`src/rtl/conv_host_sequencer_pkg.sv`:
```
// Shared definitions for the convolution host sequencer.
// Holds the sequencer state encoding and the default widths shared with the
// convolution address FSM.
package conv_host_sequencer_pkg;

    localparam int DEF_NB_IMAGE   = 10;
    localparam int DEF_NB_ADDRESS = 10;

    typedef enum logic [3:0] {
        IDLE     = 4'd0,
        LD_ARM   = 4'd1,
        LD_STB   = 4'd2,
        LD_GAP   = 4'd3,
        LD_TERM  = 4'd4,
        LD_WAIT  = 4'd5,
        PROC     = 4'd6,
        PROC_END = 4'd7,
        DR_STB   = 4'd8,
        DR_WAIT  = 4'd9,
        DR_OUT   = 4'd10,
        DR_TERM  = 4'd11,
        DR_CBW   = 4'd12,
        DONE     = 4'd13
    } seq_state_t;

endpackage

```
`src/rtl/conv_host_sequencer_strobe_gen.sv`:
```
// conv_strobe_gen: issues one valid pulse (1 cycle high, then at least 1 cycle
// low) per request. Shared by the load and drain paths of the sequencer.
// Ports:
//   i_CLK, i_reset : clock, synchronous active-high reset
//   i_req          : request a strobe; taken whenever the strobe is not high
//   o_valid        : strobe to the FSM (high the cycle after the request)
//   o_done         : high in the low cycle that closes a strobe
module conv_strobe_gen (
    input  logic i_CLK,
    input  logic i_reset,
    input  logic i_req,
    output logic o_valid,
    output logic o_done
);

    logic strobeHigh;
    logic strobeGap;

    // A request while high is dropped, so a low cycle always follows a strobe.
    always_ff @(posedge i_CLK) begin
        if (i_reset) begin
            strobeHigh <= 1'b0;
            strobeGap  <= 1'b0;
        end else begin
            strobeHigh <= i_req & ~strobeHigh;
            strobeGap  <= strobeHigh;
        end
    end

    assign o_valid = strobeHigh;
    assign o_done  = strobeGap;

endmodule

```
`src/rtl/conv_host_sequencer.sv`:
```
// conv_host_sequencer: host-side driver of the convolution address FSM.
// One job per start: load L+1 pixels (plus a terminal strobe), hand the block
// to the FSM for processing, then drain L+1 results back to the host.
// Ports:
//   i_CLK, i_reset               : clock, synchronous active-high reset
//   i_start, i_imgLength         : job start (IDLE only), block length L
//   i_pix_valid/i_pix_data/o_pix_ready : host pixel stream in
//   o_pixel                      : pixel presented to the memory write port
//   o_load, o_SoP, o_valid       : FSM control pins
//   i_EoP, i_changeBlock         : FSM status
//   i_rdData                     : memory read data
//   o_res_data/o_res_valid/i_res_ready : result stream to host
//   o_busy, o_done               : job status
//   o_dbgState                   : current sequencer state
// Streams: a word moves in any cycle where valid and ready are both high;
// valid-side data holds steady until that cycle, and either side may stall.
module conv_host_sequencer
    import conv_host_sequencer_pkg::*;
#(
    parameter int NB_IMAGE  = DEF_NB_IMAGE,
    parameter int NB_DATA   = 8,
    parameter int NB_RESULT = 13,
    parameter int RD_LAT    = 2
) (
    input  logic                 i_CLK,
    input  logic                 i_reset,
    input  logic                 i_start,
    input  logic [NB_IMAGE-1:0]  i_imgLength,
    input  logic                 i_pix_valid,
    input  logic [NB_DATA-1:0]   i_pix_data,
    output logic                 o_pix_ready,
    output logic [NB_DATA-1:0]   o_pixel,
    output logic                 o_load,
    output logic                 o_SoP,
    output logic                 o_valid,
    input  logic                 i_EoP,
    input  logic                 i_changeBlock,
    input  logic [NB_RESULT-1:0] i_rdData,
    output logic [NB_RESULT-1:0] o_res_data,
    output logic                 o_res_valid,
    input  logic                 i_res_ready,
    output logic                 o_busy,
    output logic                 o_done,
    output seq_state_t           o_dbgState
);

    // One extra bit so N = 2^NB_IMAGE is representable.
    localparam int CW = NB_IMAGE + 1;
    localparam int LW = $clog2(RD_LAT + 1);

    seq_state_t      state;
    seq_state_t      stateNext;
    logic [CW-1:0]   lenN;
    logic [CW-1:0]   pixCnt;
    logic [CW-1:0]   resCnt;
    logic [LW-1:0]   latCnt;
    logic            strobeReq;
    logic            strobeDone;
    logic            latDone;
    logic            lastResult;

    conv_strobe_gen u_strobe (
        .i_CLK   (i_CLK),
        .i_reset (i_reset),
        .i_req   (strobeReq),
        .o_valid (o_valid),
        .o_done  (strobeDone)
    );

    // Read data is valid RD_LAT cycles after the strobe cycle; DR_WAIT is
    // entered one cycle after it, so capture when latCnt reaches RD_LAT-1.
    assign latDone    = (latCnt == LW'(RD_LAT - 1));
    assign lastResult = ((resCnt + CW'(1)) == lenN);

    always_ff @(posedge i_CLK) begin
        if (i_reset) begin
            state <= IDLE;
        end else begin
            state <= stateNext;
        end
    end

    always_ff @(posedge i_CLK) begin
        if (i_reset) begin
            lenN       <= '0;
            pixCnt     <= '0;
            resCnt     <= '0;
            latCnt     <= '0;
            o_pixel    <= '0;
            o_res_data <= '0;
        end else begin
            case (state)
                IDLE: begin
                    if (i_start) begin
                        lenN   <= {1'b0, i_imgLength} + CW'(1);
                        pixCnt <= '0;
                        resCnt <= '0;
                    end
                end
                LD_ARM:  if (o_pix_ready && i_pix_valid) o_pixel <= i_pix_data;
                LD_STB:  pixCnt <= pixCnt + CW'(1);
                DR_STB:  latCnt <= '0;
                DR_WAIT: begin
                    if (latDone) o_res_data <= i_rdData;
                    else         latCnt     <= latCnt + LW'(1);
                end
                DR_OUT:  if (i_res_ready) resCnt <= resCnt + CW'(1);
                DR_CBW:  if (i_changeBlock && i_EoP) resCnt <= '0;
                default: ;
            endcase
        end
    end

    always_comb begin
        stateNext = state;
        strobeReq = 1'b0;
        case (state)
            IDLE:    if (i_start) stateNext = LD_ARM;
            LD_ARM: begin
                if (pixCnt == lenN) begin
                    strobeReq = 1'b1;
                    stateNext = LD_TERM;
                end else if (i_pix_valid) begin
                    strobeReq = 1'b1;
                    stateNext = LD_STB;
                end
            end
            LD_STB:  stateNext = LD_GAP;
            LD_GAP:  if (strobeDone) stateNext = LD_ARM;
            LD_TERM: stateNext = LD_WAIT;
            LD_WAIT: if (i_changeBlock) stateNext = PROC;
            PROC:    if (i_EoP) stateNext = PROC_END;
            PROC_END: begin
                if (i_EoP) begin
                    strobeReq = 1'b1;
                    stateNext = DR_STB;
                end else begin
                    stateNext = DONE;
                end
            end
            DR_STB:  stateNext = DR_WAIT;
            DR_WAIT: if (latDone) stateNext = DR_OUT;
            DR_OUT: begin
                if (i_res_ready) begin
                    strobeReq = 1'b1;
                    stateNext = lastResult ? DR_TERM : DR_STB;
                end
            end
            DR_TERM: stateNext = DR_CBW;
            DR_CBW: begin
                // EoP still high means another convolution over the same block.
                if (i_changeBlock) begin
                    if (i_EoP) begin
                        strobeReq = 1'b1;
                        stateNext = DR_STB;
                    end else begin
                        stateNext = DONE;
                    end
                end
            end
            DONE:    stateNext = IDLE;
            default: stateNext = IDLE;
        endcase
    end

    assign o_load      = (state == LD_ARM) || (state == LD_STB) || (state == LD_GAP) ||
                         (state == LD_TERM) || (state == LD_WAIT);
    assign o_SoP       = (state == PROC);
    assign o_pix_ready = (state == LD_ARM) && (pixCnt != lenN);
    assign o_res_valid = (state == DR_OUT);
    assign o_busy      = (state != IDLE);
    assign o_done      = (state == DONE);
    assign o_dbgState  = state;

endmodule

```
`config.mk`:
```
export PLATFORM = asap7
export DESIGN_NAME = conv_host_sequencer
export DESIGN_NICKNAME = d
export VERILOG_FILES = /design/src/rtl/conv_host_sequencer_pkg.sv /design/src/rtl/conv_host_sequencer_strobe_gen.sv /design/src/rtl/conv_host_sequencer.sv
export SDC_FILE = /design/constraint.sdc
export NUM_CORES = 1
export LEC_CHECK = 0
export ABC_AREA = 1
export BUFFER_PORTS_ARGS = -buffer_cell BUFx3_ASAP7_75t_R
export CORE_MARGIN = 1
export CORE_UTILIZATION = 58
export CORNER = TC
export CTS_BUF_LIST = BUFx8_ASAP7_75t_R BUFx16f_ASAP7_75t_R
export DETAILED_ROUTE_END_ITERATION = 8
export GPL_ROUTABILITY_DRIVEN = 0
export HOLD_SLACK_MARGIN = 6.0
export PLACE_DENSITY_LB_ADDON = 0.1
export SLEW_MARGIN = 30
export SYNTH_ARGS = -nofsm -noshare
export SYNTH_HDL_FRONTEND = slang
export SYNTH_SLANG_ARGS = --single-unit
```
`constraint.sdc`:
```
# times in ps, capacitances in fF
create_clock -name i_CLK -period 380 [get_ports i_CLK]
set_clock_uncertainty 15 [all_clocks]
set_input_delay 38 -clock i_CLK [delete_from_list [all_inputs] [get_ports i_CLK]]
set_output_delay 38 -clock i_CLK [all_outputs]
set_load 5 [all_outputs]
```
* Yosys cells after proc, flatten, opt, wreduce, memory -nomap -nowiden
Cells that the tools add are included.
** Word-level totals
- Register bits :: 62
- Bits in latches :: 0
- Memory bits (writable) :: 0
- Memory bits (read-only) :: 0
- Input bits :: 38
- Output and inout bits :: 32
- Logic and storage cells :: 86
- Memories kept :: 0
** Cells by class
- $add $sub $neg :: 4
- $mul :: 0
- Div/mod/pow operators :: 0
- $lt $le $gt $ge :: 0
- Equality and inequality tests :: 27
- Shift-type cells :: 0
- Mux-type cells :: 25
- Bitwise gates (word level) :: 2
- Reduce and logical (&&, ||, !) cells :: 19
** Operators by type and width (count)
- case mux 4 bit (13 select lines) :: 1
- two-way mux 4 bit :: 9
- two-way mux 11 bit :: 3
- case mux 11 bit (3 select lines) :: 1
- equality test 4 bit (second input constant) :: 6
- adder 11 x 1 -> 11 bit (second input constant) :: 2
- equality test 11 bit :: 2
- case mux 11 bit (2 select lines) :: 1
- equality test 4 x 3 -> 1 bit (second input constant) :: 4
- inequality test 2 bit (second input constant) :: 6
- adder 10 x 1 -> 11 bit (second input constant) :: 1
- inequality test 11 bit :: 1
- AND reduction 2 bit :: 5
- equality test 4 x 2 -> 1 bit (second input constant) :: 2
- AND reduction 8 bit :: 1
- inequality test 2 x 1 -> 1 bit (second input constant) :: 3
- two-way mux 1 bit :: 5
- equality test 4 x 1 -> 1 bit (second input constant) :: 1
- logical NOT 4 bit :: 1
- logical OR 1 bit :: 4
- two-way mux 2 bit :: 2
- case mux 1 bit (4 select lines) :: 1
- case mux 2 bit (2 select lines) :: 1
- AND reduction 4 bit :: 1
- other kinds (10) :: 13

* Logic depth before layout (Yosys ltp)
- Word-level depth :: 5
- Gate-level depth with buffers :: 10
- Mapped depth without buffers :: 10

* By module
A second synthesis with hierarchy kept.
** Unflattened totals
- Cells, all modules :: 457
- Area, all modules :: 54.850 µm²
** By module, submodules not included
- conv_host_sequencer :: times used 1, cells an instance 450, area each 53.800 µm², sequential area each 17.496 µm²
- conv_strobe_gen :: times used 1, cells an instance 7, area each 1.050 µm², sequential area each 0.583 µm²

* Worst setup path after synthesis
No wires, ideal clock.
- Kind :: flip-flop to flip-flop
- From :: register state[1] (netlist: o_dbgState[1])
- To :: register o_pixel[5]
- Library setup time :: 19.4 ps
- Arrival time :: 283.4 ps
- Data required time :: 345.6 ps
- Path slack :: 62.2 ps
- Cell stages (with the launch flop) :: 10
- Buffers on the path :: 1
- Cell sequence :: DFFHQNx1 > INVx4 > NOR2x2 > AND2x4 > INVx2 > AOI21x1 > AND2x4 > BUFx6f > AOI21x1 > OA21x2
** On the way
- Cells in the longest elaborated chain, start to end :: 4
** Ends and longest elaborated chain
- start, declared :: line conv_host_sequencer.sv:51 : seq_state_t state;
- start signal, assigned :: line conv_host_sequencer.sv:79 : state <= stateNext;
- equality test 4 x 1 -> 1 bit :: line conv_host_sequencer.sv:169 : assign o_pix_ready = (state == LD_ARM) && (pixCnt != lenN);
- logical AND 1 bit :: line conv_host_sequencer.sv:169
- via o_pix_ready :: line conv_host_sequencer.sv:31 : output logic o_pix_ready,
- logical AND 1 bit :: line conv_host_sequencer.sv:100 : LD_ARM: if (o_pix_ready && i_pix_valid) o_pixel <= i_pix_data;
- AND reduction 2 bit (no source line)
- end signal, assigned :: line conv_host_sequencer.sv:100
- end, declared :: line conv_host_sequencer.sv:32 : output logic [NB_DATA-1:0] o_pixel,
The timed path passes the listed nets, and every way through them passes these cells.
A chain may end at the register's enable or synchronous reset.

* Worst setup path after layout
- From :: register state[1] (netlist: o_dbgState[1])
- To :: output port o_pix_ready
** On the way
- Cells in the longest elaborated chain, start to end :: 2
** Ends and longest elaborated chain (line)
- equality test 4 x 1 -> 1 bit :: conv_host_sequencer.sv:169
- logical AND 1 bit :: conv_host_sequencer.sv:169
- end, declared :: conv_host_sequencer.sv:31
No other way between the ends.

==> flow_metrics.tcl <==
set metrics [dict create \
    reg2reg_to "o_dbgState[1]" \
    setup_violations 0 \
    io_buffers 69 \
    holdPathEnd "lenN[7]" \
    setup_slack_ps 51.6 \
    finalCoreUtilization_pct 70.1 \
    drt-m2-wl_um 418 \
    regToRegSetupSlack_ps 52 \
    final_common_cell "INVx1" \
    hp-class "input pin to register" \
    p_per_area_mw_per_mm2 11000 \
    synth_top_area_share_pct 31.8 \
    synth_cell_types 34 \
    path_class "register to primary output" \
    fillCellCount 541 \
    cts_tree "done" \
    syn_area_um2 56.9 \
    ioPinCount 70 \
    core-area_um2 95.5 \
    crit_chain "INVx4, NOR2x2, AND2x4, INVx2, AOI21x1, BUFx3" \
    worst-path-max-fanout 5 \
    overflow 0 \
    timing.fmax_mhz 3040 \
    p_leak_nw 61.8 \
    cts_max_path_buffers 2 \
    drtIter0Drc 95 \
    cap_violations 0 \
    cts_buffers 9 \
    drv_slew 0 \
    vdd_drop_max_mv 4.17 \
    crit_family "flip-flops" \
    hold_path_depth 3 \
    die_x_um 11.9 \
    syn_nets 507 \
    cp_slowest_cell "DFFHQNx1" \
    rsz0062_at_grt "no" \
    grt_util_all_layers_pct 9.78 \
    wl_m3_um 502 \
    synth_fa_ha_area_share_pct 0 \
    dp_hpwl_um 840 \
    nNetsFinal 588 \
    tightest_slew_ps 125 \
    drc_errors 0 \
    m4_length_um 93 \
    synth_comb_area_leader "simple AND/OR/NAND/NOR gates" \
    r2r_cells 9 \
    finalCriticalPeriod_ps 328 \
    diodes 0 \
    critPathLaunchType "register" \
    die_area_um2 142 \
    wl_per_cell_um 1.69 \
    r2r_start "o_dbgState[1]" \
    routed_wl_um 1060 \
    finalHoldViolCount 0 \
    arrival_ps 275 \
    syn_area_per_cell_um2 0.121 \
    start_util_pct 59.5 \
    ys.warnings.count 1 \
    dp_slack_ps 48.7 \
    cts_sinks 62 \
    status "completed" \
    layout_common_cells "INVx1, BUFx3, DFFHQNx1, NOR2x1, NAND2x1" \
    required_ps 327 \
    die_h_um 11.9 \
    ant_nets 0 \
    yosysSeqAreaShare_pct 31.8 \
    grt_start_max_net_pins 26 \
    dr.pass1.iters 4 \
    areaGrowthSynthToFinish_pct 17.8 \
    finalSetupTns_ps 0 \
    synth_seq_cells 62 \
    finalCritPeriodShare_pct 86.4 \
    synth_xor_area_share_pct 5.64 \
    report.power.total_mw 0.737 \
    post_cts_resized 0 \
    yosys.area_share.simple_pct 28.8 \
    rows 36 \
    insertion_delay_ps 54 \
    vias_per_cell 6.43 \
    htree_levels 3 \
    clockRootBuffer "BUFx8" \
    crit_buf_inv 3 \
    grt_pass1_wl_um 1770 \
    hold_path_startpoint "i_imgLength[7]" \
    clk_pin_slew_ps 14 \
    grt_pass1_vias 3937 \
    end_kind "primary output" \
    relSlewSlack_pct 60.8 \
    synth.area.top_cells "DFFHQNx1, NOR2x1, AOI21x1" \
    vias 4028 \
    synth-compound-area-share_pct 23.8 \
    netlist_instances 469 \
    hold_ws_ps 8.06 \
    yosysTopAreaCell "DFFHQNx1" \
    drive_gt1_share_pct 32.3 \
    cpPeakStageDelay_ps 80 \
]
area by class of cell:
type                            instances  area, um^2  share of cell area, %
Inverter                               92        4.24                   6.33
Multi-Input combinational cell        299        33.1                   49.4
Clock buffer                           11        1.92                   2.87
Timing Repair Buffer                   86        7.33                   10.9
Tap cell                               72        2.10                   3.13
Clock inverter                          4       0.190                  0.283
Sequential cell                        62        18.1                   27.0
power breakdown:
| part | switching, mW | leakage, nW | internal [mW] |
|---|---|---|---|
| logic | 0.188 | 45.4 | 0.122 |
| clock network | 0.0701 | 2.75 | 0.0996 |
| registers | 0.0233 | 13.7 | 0.233 |
| total | 0.282 | 61.8 | 0.455 |
Yosys cell counts, drive strengths merged:
cell type	number
AND4	2
OA211	16
AO21	13
AND3	10
OR2	2
XNOR2	3
AOI211	3
OAI21	30
OA21	9
INV	92
AND2	13
OAI22	3
XOR2	17
AOI22	1
AO32	4
AOI221	2
OR3	29
NAND2	39
NOR3	5
NOR2	53
AOI21	33
NAND3	10
BUF	16
AO22	2
DFFHQN	62
flip-flops by register name (all words and copies together), names as in the netlist:
name / count
latCnt: 2
o_pixel: 8
u_strobe.o_valid: 1
lenN: 11
resCnt: 11
o_dbgState: 4
o_res_data: 13
u_strobe.o_done: 1
pixCnt: 11
worst reg2reg max path, delay by kind of cell, from the launching register on:
kind	cells	stage delay, ps
AND/OR/NAND/NOR	4	110
AO/OA/AOI/OAI	4	90
flip-flops	1	78
buffers and inverters	1	25
how the worst max path moves through the flow:
stage	startpoint	end	slack [ps]	depth (start not counted)
2_1_floorplan	o_dbgState[1]	o_pixel[5]	62	9
3_3_place_gp	o_dbgState[1]	o_dbgState[1]	61	9
3_5_place_dp	o_dbgState[1]	o_dbgState[1]	49	9
4_1_cts	o_dbgState[1]	o_pix_ready	51	6
5_1_grt	o_dbgState[1]	o_dbgState[0]	41	9
6_report	o_dbgState[1]	o_pix_ready	52	6
routing by layer:
| layer | up-vias | track usage (%) | part of all wire [%] |
|---|---|---|---|
| M7 | - | 0 | 0 |
| M6 | 0 | 0 | 0 |
| M5 | 0 | 3.35 | 3.9 |
| M4 | 46 | 3.93 | 8.8 |
| M3 | 209 | 19.3 | 48 |
| M2 | 2100 | 21.3 | 40 |
| M1 | 1673 | - | - |
cell families after synthesis:
kind of cell    count (synthesis)
compound gates                116
xor+xnor                       20
buf+inv                       108
flops                          62
simple gates                  163
per-stage QoR:
stage | instances | cell area [um^2]
floorplan | 469 | 56.9
CTS | 626 | 67.0
global placement | 598 | 63.9
global route | 626 | 67.0
detailed placement | 598 | 63.9
finish | 626 | 67.0
repair_timing:
action	4_1_cts	5_1_grt
hold buffers	13	0
setup buffers	0	0
hold endpoints to repair	12	0
Note: power is estimated with default switching activity, not from simulation.
